File: src/rtl/grid_tile_renderer.sv
// Raster tile renderer: maps each visible pixel to a grid cell, fetches the cell type, then the tile pixel colour.
// Optional cell blinking is built only when GRID_RENDER_BLINK_EN is defined.
module grid_tile_renderer #(
    parameter int          TILE_W       = 24,
    parameter int          TILE_H       = 24,
    parameter int          GRID_COLS    = 12,
    parameter int          GRID_ROWS    = 22,
    parameter int          ORIGIN_X     = 176,
    parameter int          ORIGIN_Y     = 0,
    parameter int          NUM_TYPES    = 9,
    parameter int          X_W          = 10,
    parameter int          GRID_AW      = 9,
    parameter int          TILE_AW      = 13,
    parameter logic [7:0]  BG_COLOR     = 8'h00,
    parameter int          BLINK_FRAMES = 30
) (
    input  logic               clk,
    input  logic               reset,
    input  logic               frame_start,
    input  logic               px_valid,
    input  logic [X_W-1:0]     px_x,
    input  logic [X_W-1:0]     px_y,
    output logic [GRID_AW-1:0] grid_addr,
    input  logic [7:0]         grid_data,
    output logic [TILE_AW-1:0] tile_addr,
    input  logic [7:0]         tile_data,
    output logic [7:0]         rgb_out,
    output logic               rgb_valid
);

    localparam int COL_W = (TILE_W > 1) ? $clog2(TILE_W) : 1;
    localparam int ROW_W = (TILE_H > 1) ? $clog2(TILE_H) : 1;

    localparam logic [X_W-1:0]     X_LO     = X_W'(ORIGIN_X);
    localparam logic [X_W-1:0]     Y_LO     = X_W'(ORIGIN_Y);
    localparam logic [X_W-1:0]     X_SPAN   = X_W'(GRID_COLS * TILE_W);
    localparam logic [X_W-1:0]     Y_SPAN   = X_W'(GRID_ROWS * TILE_H);
    localparam logic [COL_W-1:0]   COL_LAST = COL_W'(TILE_W - 1);
    localparam logic [ROW_W-1:0]   ROW_LAST = ROW_W'(TILE_H - 1);
    localparam logic [GRID_AW-1:0] COLS_A   = GRID_AW'(GRID_COLS);
    localparam logic [TILE_AW-1:0] TILE_PIX = TILE_AW'(TILE_W * TILE_H);
    localparam logic [TILE_AW-1:0] TILE_WA  = TILE_AW'(TILE_W);

    logic [X_W-1:0]     w_dx, w_dy;
    logic               w_inArea, w_issue, w_lastPx;
    logic [COL_W-1:0]   w_colOff;
    logic [GRID_AW-1:0] w_cellCol, w_gridAddr;
    logic [3:0]         w_type;
    logic               w_typeOk, w_hide, w_unused;
    logic [TILE_AW-1:0] w_tileCalc;

    logic [COL_W-1:0]   r_colOff;
    logic [GRID_AW-1:0] r_cellCol, r_rowBase, r_gridHold;
    logic [ROW_W-1:0]   r_rowOff;
    logic [TILE_AW-1:0] r_tileHold;

    logic               r_p1Valid, r_p1InArea, r_p2Valid, r_p2Show;
    logic [COL_W-1:0]   r_p1ColOff;
    logic [ROW_W-1:0]   r_p1RowOff;

    // Offset subtraction wraps below the origin, so one unsigned compare covers both edges.
    always_comb begin
        w_dx       = px_x - X_LO;
        w_dy       = px_y - Y_LO;
        w_inArea   = (w_dx < X_SPAN) && (w_dy < Y_SPAN);
        w_issue    = px_valid && w_inArea;
        w_lastPx   = (w_dx == X_SPAN - 1'b1);
        w_colOff   = r_colOff;
        w_cellCol  = r_cellCol;
        if (px_x == X_LO) begin
            w_colOff  = '0;
            w_cellCol = '0;
        end
        w_gridAddr = r_rowBase + w_cellCol;
        grid_addr  = w_issue ? w_gridAddr : r_gridHold;
    end

    always_ff @(posedge clk) begin
        if (reset) begin
            r_colOff   <= '0;
            r_cellCol  <= '0;
            r_rowOff   <= '0;
            r_rowBase  <= '0;
            r_gridHold <= '0;
        end else begin
            if (w_issue) begin
                r_gridHold <= w_gridAddr;
            end
            if (frame_start) begin
                r_colOff  <= '0;
                r_cellCol <= '0;
                r_rowOff  <= '0;
                r_rowBase <= '0;
            end else if (w_issue) begin
                if (w_colOff == COL_LAST) begin
                    r_colOff  <= '0;
                    r_cellCol <= w_cellCol + 1'b1;
                end else begin
                    r_colOff  <= w_colOff + 1'b1;
                    r_cellCol <= w_cellCol;
                end
                if (w_lastPx) begin
                    if (r_rowOff == ROW_LAST) begin
                        r_rowOff  <= '0;
                        r_rowBase <= r_rowBase + COLS_A;
                    end else begin
                        r_rowOff  <= r_rowOff + 1'b1;
                    end
                end
            end
        end
    end

`ifdef GRID_RENDER_BLINK_EN
    localparam int FC_W = (BLINK_FRAMES > 1) ? $clog2(BLINK_FRAMES) : 1;
    localparam logic [FC_W-1:0] FC_LAST = FC_W'(BLINK_FRAMES - 1);

    logic [FC_W-1:0] r_frameCnt;
    logic            r_blinkPhase, r_p1Phase;

    // Phase is captured with the pixel so a frame_start behind it cannot change its colour.
    always_ff @(posedge clk) begin
        if (reset) begin
            r_frameCnt   <= '0;
            r_blinkPhase <= 1'b0;
            r_p1Phase    <= 1'b0;
        end else begin
            r_p1Phase <= r_blinkPhase;
            if (frame_start) begin
                if (r_frameCnt == FC_LAST) begin
                    r_frameCnt   <= '0;
                    r_blinkPhase <= ~r_blinkPhase;
                end else begin
                    r_frameCnt <= r_frameCnt + 1'b1;
                end
            end
        end
    end

    assign w_hide   = grid_data[4] & r_p1Phase;
    assign w_unused = &{1'b0, grid_data[7:5]};
`else
    assign w_hide   = 1'b0;
    assign w_unused = &{1'b0, grid_data[7:4], (BLINK_FRAMES > 0)};
`endif

    assign w_type     = grid_data[3:0];
    assign w_typeOk   = (32'(w_type) < NUM_TYPES);
    assign w_tileCalc = TILE_AW'(w_type) * TILE_PIX
                      + TILE_AW'(r_p1RowOff) * TILE_WA
                      + TILE_AW'(r_p1ColOff);
    assign tile_addr  = (r_p1Valid && r_p1InArea) ? w_tileCalc : r_tileHold;

    // Three-stage pipeline: address issue, grid data returned, tile data returned.
    always_ff @(posedge clk) begin
        if (reset) begin
            r_p1Valid  <= 1'b0;
            r_p1InArea <= 1'b0;
            r_p1ColOff <= '0;
            r_p1RowOff <= '0;
            r_p2Valid  <= 1'b0;
            r_p2Show   <= 1'b0;
            r_tileHold <= '0;
            rgb_valid  <= 1'b0;
            rgb_out    <= '0;
        end else begin
            r_p1Valid  <= px_valid;
            r_p1InArea <= w_issue;
            r_p1ColOff <= w_colOff;
            r_p1RowOff <= r_rowOff;
            r_p2Valid  <= r_p1Valid;
            r_p2Show   <= r_p1InArea && w_typeOk && !w_hide;
            if (r_p1Valid && r_p1InArea) begin
                r_tileHold <= w_tileCalc;
            end
            rgb_valid <= r_p2Valid;
            if (r_p2Valid) begin
                rgb_out <= r_p2Show ? tile_data : BG_COLOR;
            end
        end
    end

endmodule

File: config.mk
export PLATFORM = ihp-sg13g2
export DESIGN_NAME = grid_tile_renderer
export DESIGN_NICKNAME = d
export VERILOG_FILES = /design/src/rtl/grid_tile_renderer.sv
export SDC_FILE = /design/constraint.sdc
export NUM_CORES = 1
export LEC_CHECK = 0
export ABC_AREA = 1
export BUFFER_PORTS_ARGS = -buffer_cell sg13g2_buf_2
export CAP_MARGIN = 20
export CORE_MARGIN = 30
export CORE_UTILIZATION = 45
export CTS_CLUSTER_SIZE = 8
export DETAILED_ROUTE_END_ITERATION = 16
export GPL_ROUTABILITY_DRIVEN = 0
export GPL_TIMING_DRIVEN = 0
export PLACE_DENSITY = 0.67
export SLEW_MARGIN = 40
export SYNTH_ARGS = -nofsm -noshare
export SYNTH_HDL_FRONTEND = slang
export SYNTH_SLANG_ARGS = --single-unit
File: constraint.sdc
create_clock -name clk -period 1.95 [get_ports clk]
set_clock_uncertainty 0.1 [all_clocks]
set_input_delay 0.0975 -clock clk [delete_from_list [all_inputs] [get_ports clk]]
set_output_delay 0.0975 -clock clk [all_outputs]
set_load 0.05 [all_outputs]
======== Word-level counts from Yosys, hierarchy flattened ========
Cells that the tools add are included.
cells by class
  divide/modulo/power cells ............... 0
  multiply operators ...................... 2
  magnitude comparators ................... 3
  mux-type cells .......................... 8
  reduce and logical (&&, ||, !) cells .... 7
  bitwise gates (word level) .............. 0
  $add $sub $neg .......................... 8
  shifts and indexed selects .............. 0
  equality and inequality tests ........... 4
operator list
  cell                                                                           count
  9-bit 2-to-1 mux                                                               3
  5-bit 2-to-1 mux                                                               3
  13-bit by 10-bit adder with 13-bit output                                      1
  13-bit by 5-bit adder with 13-bit output                                       1
  13-bit 2-to-1 mux                                                              1
  5-bit by 1-bit adder with 5-bit output, second input constant                  2
  10-bit by 8-bit == test with 1-bit output, second input constant               1
  10-bit by 9-bit == test with 1-bit output, second input constant               1
  5-bit == test, second input constant                                           2
  10-bit less-than comparator, second input constant                             1
  10-bit by 9-bit less-than comparator with 1-bit output, second input constant  1
  10-bit by 8-bit subtractor with 10-bit output, second input constant           1
  9-bit by 1-bit adder with 9-bit output, second input constant                  1
  9-bit by 4-bit adder with 9-bit output, second input constant                  1
  9-bit adder                                                                    1
  8-bit 2-to-1 mux                                                               1
  4-bit by 4-bit multiplier with 7-bit output, second input constant             1
  5-bit by 2-bit multiplier with 7-bit output, second input constant             1
  1-bit logical AND                                                              4
  4-bit less-than comparator, second input constant                              1
  3-bit AND reduction                                                            1
  2-bit AND reduction                                                            1
  2-bit OR reduction                                                             1
storage, ports and cells
  input bits .............................. 40
  word-level logic and storage cells ...... 46
  memories kept ........................... 0
  memory bits (writable) .................. 0
  bits in read-only memories .............. 0
  bits in registers ....................... 73
  output and inout port bits .............. 31
  latch bits .............................. 0

======== Logic depth before layout (Yosys ltp) ========
Gate-level depths: netlist of run 1.
  depth in word-level cells ............... 5
  depth in mapped cells ................... 18
  gate-level depth less buffers ........... 18

======== Worst setup path after synthesis of run 1 ========
OpenSTA, ideal clock, no wires.
  path kind ............................... register to output
  start ................................... reg r_p1RowOff[1]
  end ..................................... out tile_addr[11]
  buffers on the path ..................... 0
  cell stages (with the launch flop) ...... 15
  setup slack ............................. 0.343 ns
  data arrival time ....................... 1.409 ns
  data required time ...................... 1.752 ns
  path through ............................ dfrbpq_1 nand2_1 nand2_1 nand2_1 xnor2_1 xnor2_1 nor2b_1 nor2b_1 nand2_1 nand3_1 nand2_2 nand2_1 nand3_1 nand3_1 nand2_1
on the way
  cells in the longest elaborated chain, start to end .. 4
ends and longest elaborated chain
  what                                         line  text
  start: declaration                           59    logic [ROW_W-1:0] r_p1RowOff;
  start signal: assignment                     170   r_p1RowOff <= r_rowOff;
  5-bit by 2-bit multiplier with 7-bit output  150   + TILE_AW'(r_p1RowOff) * TILE_WA
  13-bit by 10-bit adder with 13-bit output    150
  13-bit by 5-bit adder with 13-bit output     151   + TILE_AW'(r_p1ColOff);
  13-bit 2-to-1 mux                            -
  end: declaration                             25    output logic [TILE_AW-1:0] tile_addr,
No other way between the ends.

======== Worst setup path in the final report of run 1 ========
Ends and elaborated chain as after synthesis.

==> flow_summary_export.csv, run 1 <==
group,metric,value,unit
outcome,status,"finished, violations left",
timing,layout_setup_ws,-0.0331,ns
power_and_ir_drop,power,3190,uW
yosys,synth_comb_area_leader,"simple AND/OR/NAND/NOR gates",
yosys,synth_warnings,1,
grt,grt_pass1_vias,3714,
outcome,violations,"fanout limit, setup timing",
route,initialDrtViolationCount,162,
timing,setup_viol,2,
placed_design,dpl_cell_area,8180,sq um
power_and_ir_drop,leakage,0.400,uW
grt,antenna_found_initial,0,
die,num_rows,32,
grt,grt_pass1_wl,22.8,mm
layout,fin_area,9330,sq um
power_and_ir_drop,power_density,342,nW/um^2
layout,final_cell_mix,"nand2_1 (73), tiehi (71), dfrbpq_1 (68)",
clock_network,htreeDepth,4,
critical_path,cp-end-kind,"primary output",
clock_network,cts_num_sinks,71,
route,routed_wl,14.3,mm
power_and_ir_drop,ir_worst_vdd,0.00672,V
die,core,15000,sq um
layout,antenna_cells,0,
timing,report.final.hold_viol_count,0,
flow_run,maxCapViolations,0,
yosys,synth_xor_xnor_area_share,4.14,%
die,ios,71,
route,route.detailed.drc,0,
die,taps,0,
critical_path,arrival,1.79,ns
timing,finalCritPeriodShare,102,%
clock_network,clk_pin_slew,0.03,ns
yosys,synth_mux_area_share,0.258,%
grt,grt_usage,5.79,%
clock_network,cts_tree,"done",
route,avgRoutedWirePerCell,20.3,microns
critical_path,cp-start-kind,"flop",
yosys,synth_cells,482,
clock_network,numCtsBuffers,17,
grt,grt_overflow_total,0,
yosys,syn-cell-area,7020,sq um
yosys,synth_cell_types,32,
critical_path,critical_path_required,1.75,ns
clock_network,root_buffer,"buf_4",
timing,grt_setup_unrepaired,"yes",
layout,final_nets,734,
yosys,synth-compound-area-share,9.74,%
placed_design,dp_hpwl,11.1,mm
clock_network,clock_path_buffers,2,
timing,drv_slew,0,
placed_design,dp_worst_setup_slack,-0.0873,ns
layout,drive_gt1_share,18.7,%
hold_path,hp-class,"in -> reg",
die,start_util,46.7,%
route,ant_nets,0,
die,die_y,185,microns
timing,drv_fanout,1,
placed_design,portBuffers,61,
die,die_x,185,microns
timing,tightestPinTransition,0.225,ns
route,avgViaCountPerCell,5.04,
route,via_count,3535,
yosys,syn_avg_cell_area,14.6,sq um
layout,mostFrequentLayoutCell,"nand2_1",
layout,fin_util,62.0,%
timing,post-route-min-period,1.98,ns
critical_path,criticalPathCategory,"reg -> out",
timing,max_freq,0.504,GHz
grt,grt_max_degree,17,
yosys,ys_seq_area_share,49.6,%
clock_network,clkLatencyLatePin,0.33,ns
layout,area_growth,32.9,%
yosys,synth_simple_gate_area_share,30.4,%
yosys,synth_seq_cells,71,
critical_path,crit_fanout,4,
route,firstDrtPassIters,4,
timing,slew_headroom,91.0,%
die,dieArea,34200,sq um
timing,timing.setup.tns,-0.0657,ns
cells by family after synthesis:
logic type	after synthesis
and+or+nand+nor	254
DFF	71
AOI/OAI and AO/OA	69
buffers and inverters	66
xor gates and xnor gates	20
muxes	1
other	1
where the power goes:
| part | total (uW) | switching [uW] | internal [uW] |
|---|---|---|---|
| Clock | 1020 | 393 | 630 |
| Sequential | 1990 | 3.45 | 1990 |
| Combinational | 181 | 107 | 74.3 |
final timing paths:
kind	slack [ns]	endpoint	from	cells after the start
hold / removal	0.07	r_rowOff[2]$_SDFFE_PP0P_	px_x[0]	7
hold reg to reg	0.20	r_rowBase[4]$_SDFFE_PP0P_	r_rowBase[4]$_SDFFE_PP0P_	2
setup / recovery	-0.03	tile_addr[11]	r_p1RowOff[1]$_SDFF_PP0_	15
setup reg to reg	0.04	r_tileHold[12]$_SDFF_PP0_	r_p1RowOff[1]$_SDFF_PP0_	20
stage by stage:
step | std cells | hold slack, ns
final | 701 | 0.0721
after global routing | 701 | 0.0806
after CTS | 694 | 0.0628
after detailed placement | 627 | 0.167
after global placement | 613 | 0.166
after floorplan | 552 | 0.0876
synthesized netlist by cell type:
cell	count	share of area [%]
nand2b_1	12	1.6
nor2_1	63	6.5
and3_1	3	0.54
and3_2	1	0.18
a21o_1	5	0.90
nor3_2	5	1.2
nor3_1	14	1.8
o21ai_1	13	1.7
a21oi_1	35	4.5
nand3b_1	3	0.54
nor2_2	4	0.62
a22oi_1	13	2.0
nand2_1	87	9.0
tiehi	1	0.10
inv_2	1	0.10
and2_1	4	0.52
xor2_1	5	1.0
a221oi_1	2	0.41
nor4_1	4	0.62
buf_8	1	0.34
nor2b_1	13	1.7
xnor2_1	15	3.1
nand2_2	7	1.1
inv_1	50	3.9
nor2b_2	2	0.36
nand3_1	29	3.7
a21oi_2	1	0.21
nand2b_2	1	0.21
dfrbpq_1	71	50
mux2_1	1	0.26
nand4_1	2	0.31
buf_1	14	1.4
registers in the layout, indices dropped and copies added, names as in the netlist, 5 cells and up:
| register | count |
|---|---|
| r_rowBase | 7 |
| r_gridHold | 9 |
| r_p1RowOff | 5 |
| r_colOff | 5 |
| r_cellCol | 9 |
| r_tileHold | 13 |
| rgb_out | 8 |
| r_rowOff | 5 |
| r_p1ColOff | 5 |
per-layer routing:
metal,global-route usage [%],wire length (microns),vias to the layer above
Metal5,0,0,-
Metal4,0,244,0
Metal3,9.41,6400,47
Metal2,14.3,7610,1506
Metal1,-,-,1982
repair_timing:
| item | CTS | global route |
|---|---|---|
| setup buffers | 21 | 14 |
| gates resized for setup | 21 | 20 |
| endpoints found under the setup margin | 3 | 11 |
| hold buffers | 20 | 0 |
| pin swaps | 5 | 5 |
| hold endpoints to repair | 18 | 0 |
critical path, cell delays in order (launching register included):
cell	delay, ns
dfrbpq_2	0.21
nand2_2	0.06
nand2_2	0.05
nand2_2	0.05
xnor2_1	0.12
xnor2_1	0.13
nor2b_2	0.15
nor2b_2	0.05
nand2_2	0.04
nand3_1	0.10
nand2_2	0.07
nand3_1	0.10
buf_1	0.09
nand3_1	0.05
nand2_1	0.08
buf_8	0.10
cell type report:
type,instances,area [sq um]
Clock inverter,9,49.0
Clock buffer,17,392
Multi-Input combinational cell,344,3210
Fill cell,833,5710
Buffer,15,125
Sequential cell,71,3480
Inverter,51,285
Timing Repair Buffer,123,1270
Tie cell,71,515
Power figures use the tool's default switching activity.
==> run 2, diff against run 1 <==
--- a/config.mk
+++ b/config.mk
@@ -5,7 +5,7 @@
 export SDC_FILE = /design/constraint.sdc
 export NUM_CORES = 1
 export LEC_CHECK = 0
-export ABC_AREA = 1
+export ABC_AREA = 0
 export BUFFER_PORTS_ARGS = -buffer_cell sg13g2_buf_2
 export CAP_MARGIN = 20
 export CORE_MARGIN = 30
@@ -14,7 +14,7 @@
 export DETAILED_ROUTE_END_ITERATION = 16
 export GPL_ROUTABILITY_DRIVEN = 0
 export GPL_TIMING_DRIVEN = 0
-export PLACE_DENSITY = 0.67
+export PLACE_DENSITY = 0.66
 export SLEW_MARGIN = 40
 export SYNTH_ARGS = -nofsm -noshare
 export SYNTH_HDL_FRONTEND = slang
==> constraint.sdc (replaced) <==
create_clock -name clk -period 1.95 [get_ports clk]
set_clock_uncertainty 0.1 [all_clocks]
set_input_delay 0.0975 -clock clk [delete_from_list [all_inputs] [get_ports clk]]
set_output_delay 0.0975 -clock clk [all_outputs]
set_load 0.005 [all_outputs]
==> run 2 against run 1 <==
Net effect:
- the flow still finishes with violations (fanout limit, setup timing)
- combinational power down 12%
- power down 0.21%
- clock power about the same
- core utilization down 3.1 points
- routed wire length up 27%
- count of clock-buffer cells in the layout unchanged
==> flow_summary_export.csv, run 2 <==
group,metric,value,unit
grt,grt_pass1_wl,27.5,mm
yosys,synth_warnings,1,
timing,drv_fanout,1,
route,avgViaCountPerCell,5.61,
timing,max_freq,0.474,GHz
layout,multiInputGateArea,3950,sq um
critical_path,cp-start-kind,"flop",
placed_design,dp_hpwl,13.4,mm
timing,grt_setup_unrepaired,"yes",
route,dr_wl_metal3,7.20,mm
yosys,synth_cells,528,
power_and_ir_drop,power_density,306,nW/um^2
route,ant_nets,0,
timing,drv_slew,0,
timing,layout_setup_ws,-0.160,ns
clock_network,cts_num_sinks,71,
layout,largest_reg_flops,13,
yosys,synthTopCellsByCount,"dfrbpq_1 (71), nor2_1 (58), o21ai_1 (48)",
route,routed-wl-metal4,797,microns
power_and_ir_drop,ir_worst_vdd,0.00461,V
clock_network,clkLatencyLatePin,0.32,ns
route,firstDrtPassIters,4,
hold_path,hp-class,"in -> reg",
route,route.detailed.drc,0,
critical_path,cp-end-kind,"primary output",
layout,area_growth,28.6,%
outcome,status,"finished, violations left",
die,start_util,45.8,%
clock_network,cts_tree,"done",
clock_network,numCtsBuffers,17,
yosys,synth.area.top_cells,"dfrbpq_1 (43%), o21ai_1 (5.4%), nor2_1 (5.2%)",
route,routed_wl,18.1,mm
layout,final_cell_mix,"buf_1 (107), tiehi (71), buf_2 (70)",
yosys,synth_top_area_share,43.0,%
clock_network,root_buffer,"buf_4",
critical_path,critical_path_required,1.75,ns
critical_path,crit_fanout,8,
critical_path,criticalPathCategory,"reg -> out",
timing,post-route-min-period,2.11,ns
yosys,syn_avg_cell_area,15.3,sq um
timing,report.final.hold_viol_count,0,
layout,fin_area,10400,sq um
die,taps,0,
layout,antenna_cells,0,
die,core,17700,sq um
layout,drive_gt1_share,17.7,%
grt,grt_overflow_total,0,
placed_design,dp_worst_setup_slack,-0.0264,ns
die,ios,71,
timing,hold_slack,0.0364,ns
layout,final_nets,813,
yosys,yosysTopAreaCell,"dfrbpq_1",
grt,grt_usage,6.47,%
yosys,synth_seq_cells,71,
timing,slew_headroom,87.4,%
die,die_y,194,microns
yosys,dominantRegCellSynth,"dfrbpq_1",
placed_design,portBuffers,58,
timing,setup_viol,9,
yosys,syn-cell-area,8090,sq um
route,initialDrtViolationCount,237,
power_and_ir_drop,power,3190,uW
die,die_x,194,microns
placed_design,dpl_cell_area,9340,sq um
timing,finalCritPeriodShare,108,%
critical_path,arrival,1.91,ns
layout,largestRegisters,"r_tileHold x13, r_cellCol x9, r_gridHold x9",
layout,top_register,"r_tileHold",
yosys,synth_cell_types,39,
yosys,ys_seq_area_share,43.0,%
grt,grt_pass1_vias,4198,
route,via_count,4375,
clock_network,clock_path_buffers,2,
die,dieArea,37700,sq um
yosys,yosysMostFrequentCell,"dfrbpq_1",
layout,mostFrequentLayoutCell,"buf_1",
die,num_rows,35,
clock_network,htreeDepth,4,
layout,fill_cells,1012,
grt,grt_max_degree,17,
layout,seq_area,3490,sq um
power_and_ir_drop,leakage,0.500,uW
route,avgRoutedWirePerCell,23.3,microns
timing,tightestPinTransition,0.316,ns
outcome,violations,"fanout limit, setup timing",
route,drt-metal2-wl,10.1,mm
grt,antenna_found_initial,0,
clock_network,clk_pin_slew,0.03,ns
timing,timing.setup.tns,-0.607,ns
flow_run,maxCapViolations,0,
[run 2: changes by cell type in the layout (fill, tap and decap cells not counted), sizes merged, moves of 7 or more]
cell / previous run / this run
a21o: 5 / 12
nand3: 29 / 14
buf: 135 / 208
inv: 60 / 28
a221oi: 2 / 9
o21ai: 13 / 48
nand2: 94 / 42
nand4: 2 / 10
nor2: 67 / 59
and2: 4 / 37
xnor2: 15 / 24
[run 2: cell type report]
type | count | share of cell area [%]
sequential | 71 | 33.5
timing repair buffer | 163 | 14.0
clock inverter | 9 | 0.471
tie | 71 | 4.95
buffer | 42 | 4.29
multi-input combinational | 388 | 37.9
inverter | 19 | 1.03
clock buffer | 17 | 3.77
[run 2: worst paths after layout]
| check | slack, ns | from | depth (start not counted) | endpoint |
|---|---|---|---|---|
| min | 0.04 | grid_data[3] | 3 | r_p2Show$_SDFF_PP0_ |
| min reg2reg | 0.20 | r_p1InArea$_SDFF_PP0_ | 2 | r_p2Show$_SDFF_PP0_ |
| max | -0.16 | r_p1RowOff[2]$_SDFF_PP0_ | 12 | tile_addr[11] |
| max reg2reg | -0.08 | r_p1RowOff[2]$_SDFF_PP0_ | 17 | r_tileHold[9]$_SDFF_PP0_ |
[run 2: report_power, final]
| group | switching (uW) | internal, uW |
|---|---|---|
| sequential | 2.21 | 1980 |
| combinational | 89.8 | 68.8 |
| clock | 419 | 631 |
[run 2: logic make-up (layout without fill, tap and decap cells)]
logic type	after synthesis	in the layout	share of synthesized area, %
multiplexers	6	6	1.37
XOR/XNOR	35	35	6.28
buffers and inverters	68	250	9.04
AND/OR/NAND/NOR	230	230	25.3
AO/OA/AOI/OAI	117	117	15.0
flip-flops	71	71	43.0
other	1	71	0.0897
[run 2: critical path, stage by stage, from the launching register on]
cell      delay [ns]
dfrbpq_2        0.22
nand3b_1        0.14
a21o_1          0.16
a22oi_1         0.13
a21o_1          0.13
a221oi_1        0.09
buf_2           0.12
o21ai_1         0.16
buf_1           0.12
nor2_2          0.03
or4_1           0.18
nand2_2         0.04
buf_2           0.08
[run 2: metal layers]
layer   global-route usage [%]  share of wire, %  up-vias
Metal5                       0                 0        -
Metal4                   0.228               4.4        0
Metal3                    9.47                40      149
Metal2                    17.1                56     1957
Metal1                       -                 -     2269
[run 2: timing repair]
| item | 4_1_cts | 5_1_grt |
|---|---|---|
| endpoints found under the hold margin | 22 | 0 |
| gates resized for setup | 24 | 17 |
| endpoints found under the setup margin | 9 | 11 |
| hold buffers | 14 | 0 |
| pin swaps | 21 | 22 |
| setup buffers | 47 | 17 |
[run 2: per-stage QoR]
stage,util (%),std cells
finish,59.0,780
global route,59.0,780
CTS,58.2,766
detailed placement,52.9,686
global placement,51.7,656
floorplan,-,598
==> run 3, diff against run 2 <==
--- a/config.mk
+++ b/config.mk
@@ -8,9 +8,9 @@
 export ABC_AREA = 0
 export BUFFER_PORTS_ARGS = -buffer_cell sg13g2_buf_2
 export CAP_MARGIN = 20
+export CORE_ASPECT_RATIO = 1.5
 export CORE_MARGIN = 30
 export CORE_UTILIZATION = 45
-export CTS_CLUSTER_SIZE = 8
 export DETAILED_ROUTE_END_ITERATION = 16
 export GPL_ROUTABILITY_DRIVEN = 0
 export GPL_TIMING_DRIVEN = 0
==> run 3 against run 2 <==
Net effect:
- the flow still finishes with violations (fanout limit, setup timing)
- global-route usage barely moved
- clock power up 67%
- final area grew 1.3%
- core utilization increased by 0.58 points
- routed wire length is 0.86% lower
- non-clock buffer count shrank 26
- flip-flop and latch count is the same
- sequential share of layout area decreased by 0.43 points
- setup slack better by 0.020 ns
- register-to-register slack better by 0.16 ns
- critical path depth rose by 2
- count of clock-buffer cells in the layout stayed put
- critical endpoint unchanged
- largest cell class unchanged
- largest power group unchanged
- highest routed layer unchanged
==> flow_summary_export.csv, run 3 (synthesis results as in run 2) <==
group,metric,value,unit
layout,fin_util,59.5,%
clock_network,cts_tree,"done",
critical_path,crit_fanout,6,
layout,area_growth,30.3,%
power_and_ir_drop,ir_worst_vdd,0.0164,V
layout,top_register,"r_tileHold",
placed_design,dpl_cell_area,9340,sq um
timing,drv_slew,0,
die,die_x,169,microns
outcome,violations,"fanout limit, setup timing",
timing,max_freq,0.478,GHz
power_and_ir_drop,p_switching,604,uW
die,taps,0,
timing,drv_fanout,1,
grt,grt_pass1_wl,27.8,mm
layout,fin_area,10500,sq um
route,routed_wl,18.0,mm
clock_network,clkLatencyLatePin,0.29,ns
critical_path,critical_path_required,1.75,ns
grt,grt_usage,6.49,%
layout,largestRegisters,"r_tileHold x13, r_cellCol x9, r_gridHold x9",
clock_network,clock_path_buffers,2,
timing,tightestPinTransition,0.329,ns
critical_path,worst-r2r-setup-slack,0.08,ns
route,avgRoutedWirePerCell,23.8,microns
clock_network,root_buffer,"buf_8",
timing,finalCritPeriodShare,107,%
timing,hold_slack,0.0263,ns
die,ios,71,
layout,largest_reg_flops,13,
timing,post-route-min-period,2.09,ns
power_and_ir_drop,power_frac_clock,45.0,%
die,core,17700,sq um
outcome,status,"finished, violations left",
grt,antenna_found_initial,0,
flow_run,maxCapViolations,0,
timing,report.final.hold_viol_count,0,
route,initialDrtViolationCount,279,
placed_design,portBuffers,58,
route,firstDrtPassIters,5,
route,routed-wl-metal4,1.15,mm
layout,final_cell_mix,"buf_1 (83), tiehi (71), buf_2 (70)",
timing,layout_setup_ws,-0.140,ns
layout,drive_gt1_share,17.5,%
critical_path,criticalPathCategory,"reg -> out",
timing,setup_viol,4,
layout,mostFrequentLayoutCell,"buf_1",
placed_design,dp_hpwl,13.8,mm
power_and_ir_drop,internal_power,3290,uW
critical_path,cp-end-kind,"primary output",
route,via_count,4247,
clock_network,cts_num_sinks,71,
power_and_ir_drop,seq_power_share,51.0,%
timing,grt_setup_unrepaired,"yes",
route,ant_nets,0,
power_and_ir_drop,power_density,369,nW/um^2
route,route.detailed.drc,0,
route,avgViaCountPerCell,5.63,
critical_path,arrival,1.89,ns
timing,slew_headroom,86.9,%
clock_network,numCtsBuffers,17,
clock_network,clk_pin_slew,0.03,ns
layout,antenna_cells,0,
power_and_ir_drop,comb_power_share,4.0,%
grt,grt_max_degree,17,
die,start_util,45.7,%
hold_path,hp-class,"in -> reg",
die,num_rows,43,
power_and_ir_drop,leakage,0.510,uW
grt,grt_pass1_vias,4231,
timing,timing.setup.tns,-0.407,ns
power_and_ir_drop,switching_share,15.5,%
route,dr_wl_metal3,6.21,mm
die,dieArea,38000,sq um
die,die_y,224,microns
layout,final_nets,787,
critical_path,cp-start-kind,"flop",
grt,grt_overflow_total,0,
route,drt-metal2-wl,10.6,mm
clock_network,htreeDepth,4,
## run 3: cell count changes in the layout (fill, tap and decap cells not counted), sizes merged
cell,previous run,this run
dlygate4sd3,14,12
buf,208,184
## run 3: path summary, 6_finish.rpt
kind | from | to | cells after the start
min reg2reg | rgb_out[6]$_SDFFE_PP0P_ | rgb_out[6]$_SDFFE_PP0P_ | 2
max reg2reg | r_p1RowOff[1]$_SDFF_PP0_ | r_tileHold[9]$_SDFF_PP0_ | 15
max | r_p1RowOff[1]$_SDFF_PP0_ | tile_addr[11] | 14
min | px_x[3] | r_rowOff[0]$_SDFFE_PP0P_ | 5
## run 3: power by group through the flow
stage               clock [uW]  sequential [uW]  combinational [uW]
global route              1840             1980                 173
global placement             0             2000                 125
floorplan                    0             2000                78.7
detailed placement           0             2000                 136
finish                    1750             1980                 156
CTS                       1780             1980                 153
## run 3: cell type report
class | instances | area [sq um]
plain buffers | 43 | 470
clock buffers | 17 | 749
clock inverters | 9 | 49.0
fillers | 966 | 7170
inverters | 19 | 107
multi-input cells | 388 | 3920
flip-flops and latches | 71 | 3490
tie cells | 71 | 515
repair buffers | 136 | 1240
## run 3: layer usage
layer	vias up	share of wire (%)	global-route usage, %
Metal3	165	35	8.19
Metal2	1862	59	18.6
Metal1	2220	-	-
Metal4	0	6.4	0.245
Metal5	-	0	0
## run 3: repair_timing
item,in CTS,in global routing
gates cloned,0,0
setup buffers,28,19
gates resized for setup,15,16
endpoints found under the hold margin,20,0
hold buffers,12,0
setup endpoints to repair,8,11
pin swaps,15,20
## run 3: stage by stage
step / worst slack (ns) / power [uW] / cells
finish: -0.140 / 3890 / 754
global route: -0.272 / 4000 / 754
CTS: -0.106 / 3910 / 747
detailed placement: -0.0426 / 2140 / 686
global placement: 0.139 / 2120 / 656
floorplan: 0.322 / 2080 / 598
## run 3: worst max-delay path, stage by stage, from the launching register on
cell and delay [ns]:
dfrbpq_2 0.19, buf_8 0.07, buf_1 0.07, nor2b_1 0.12
a21oi_2 0.08, a22oi_1 0.13, buf_1 0.11, a21oi_2 0.05
a21o_1 0.15, o21ai_1 0.13, buf_2 0.11, a21oi_2 0.05
or4_1 0.21, nand2_2 0.04, buf_2 0.08
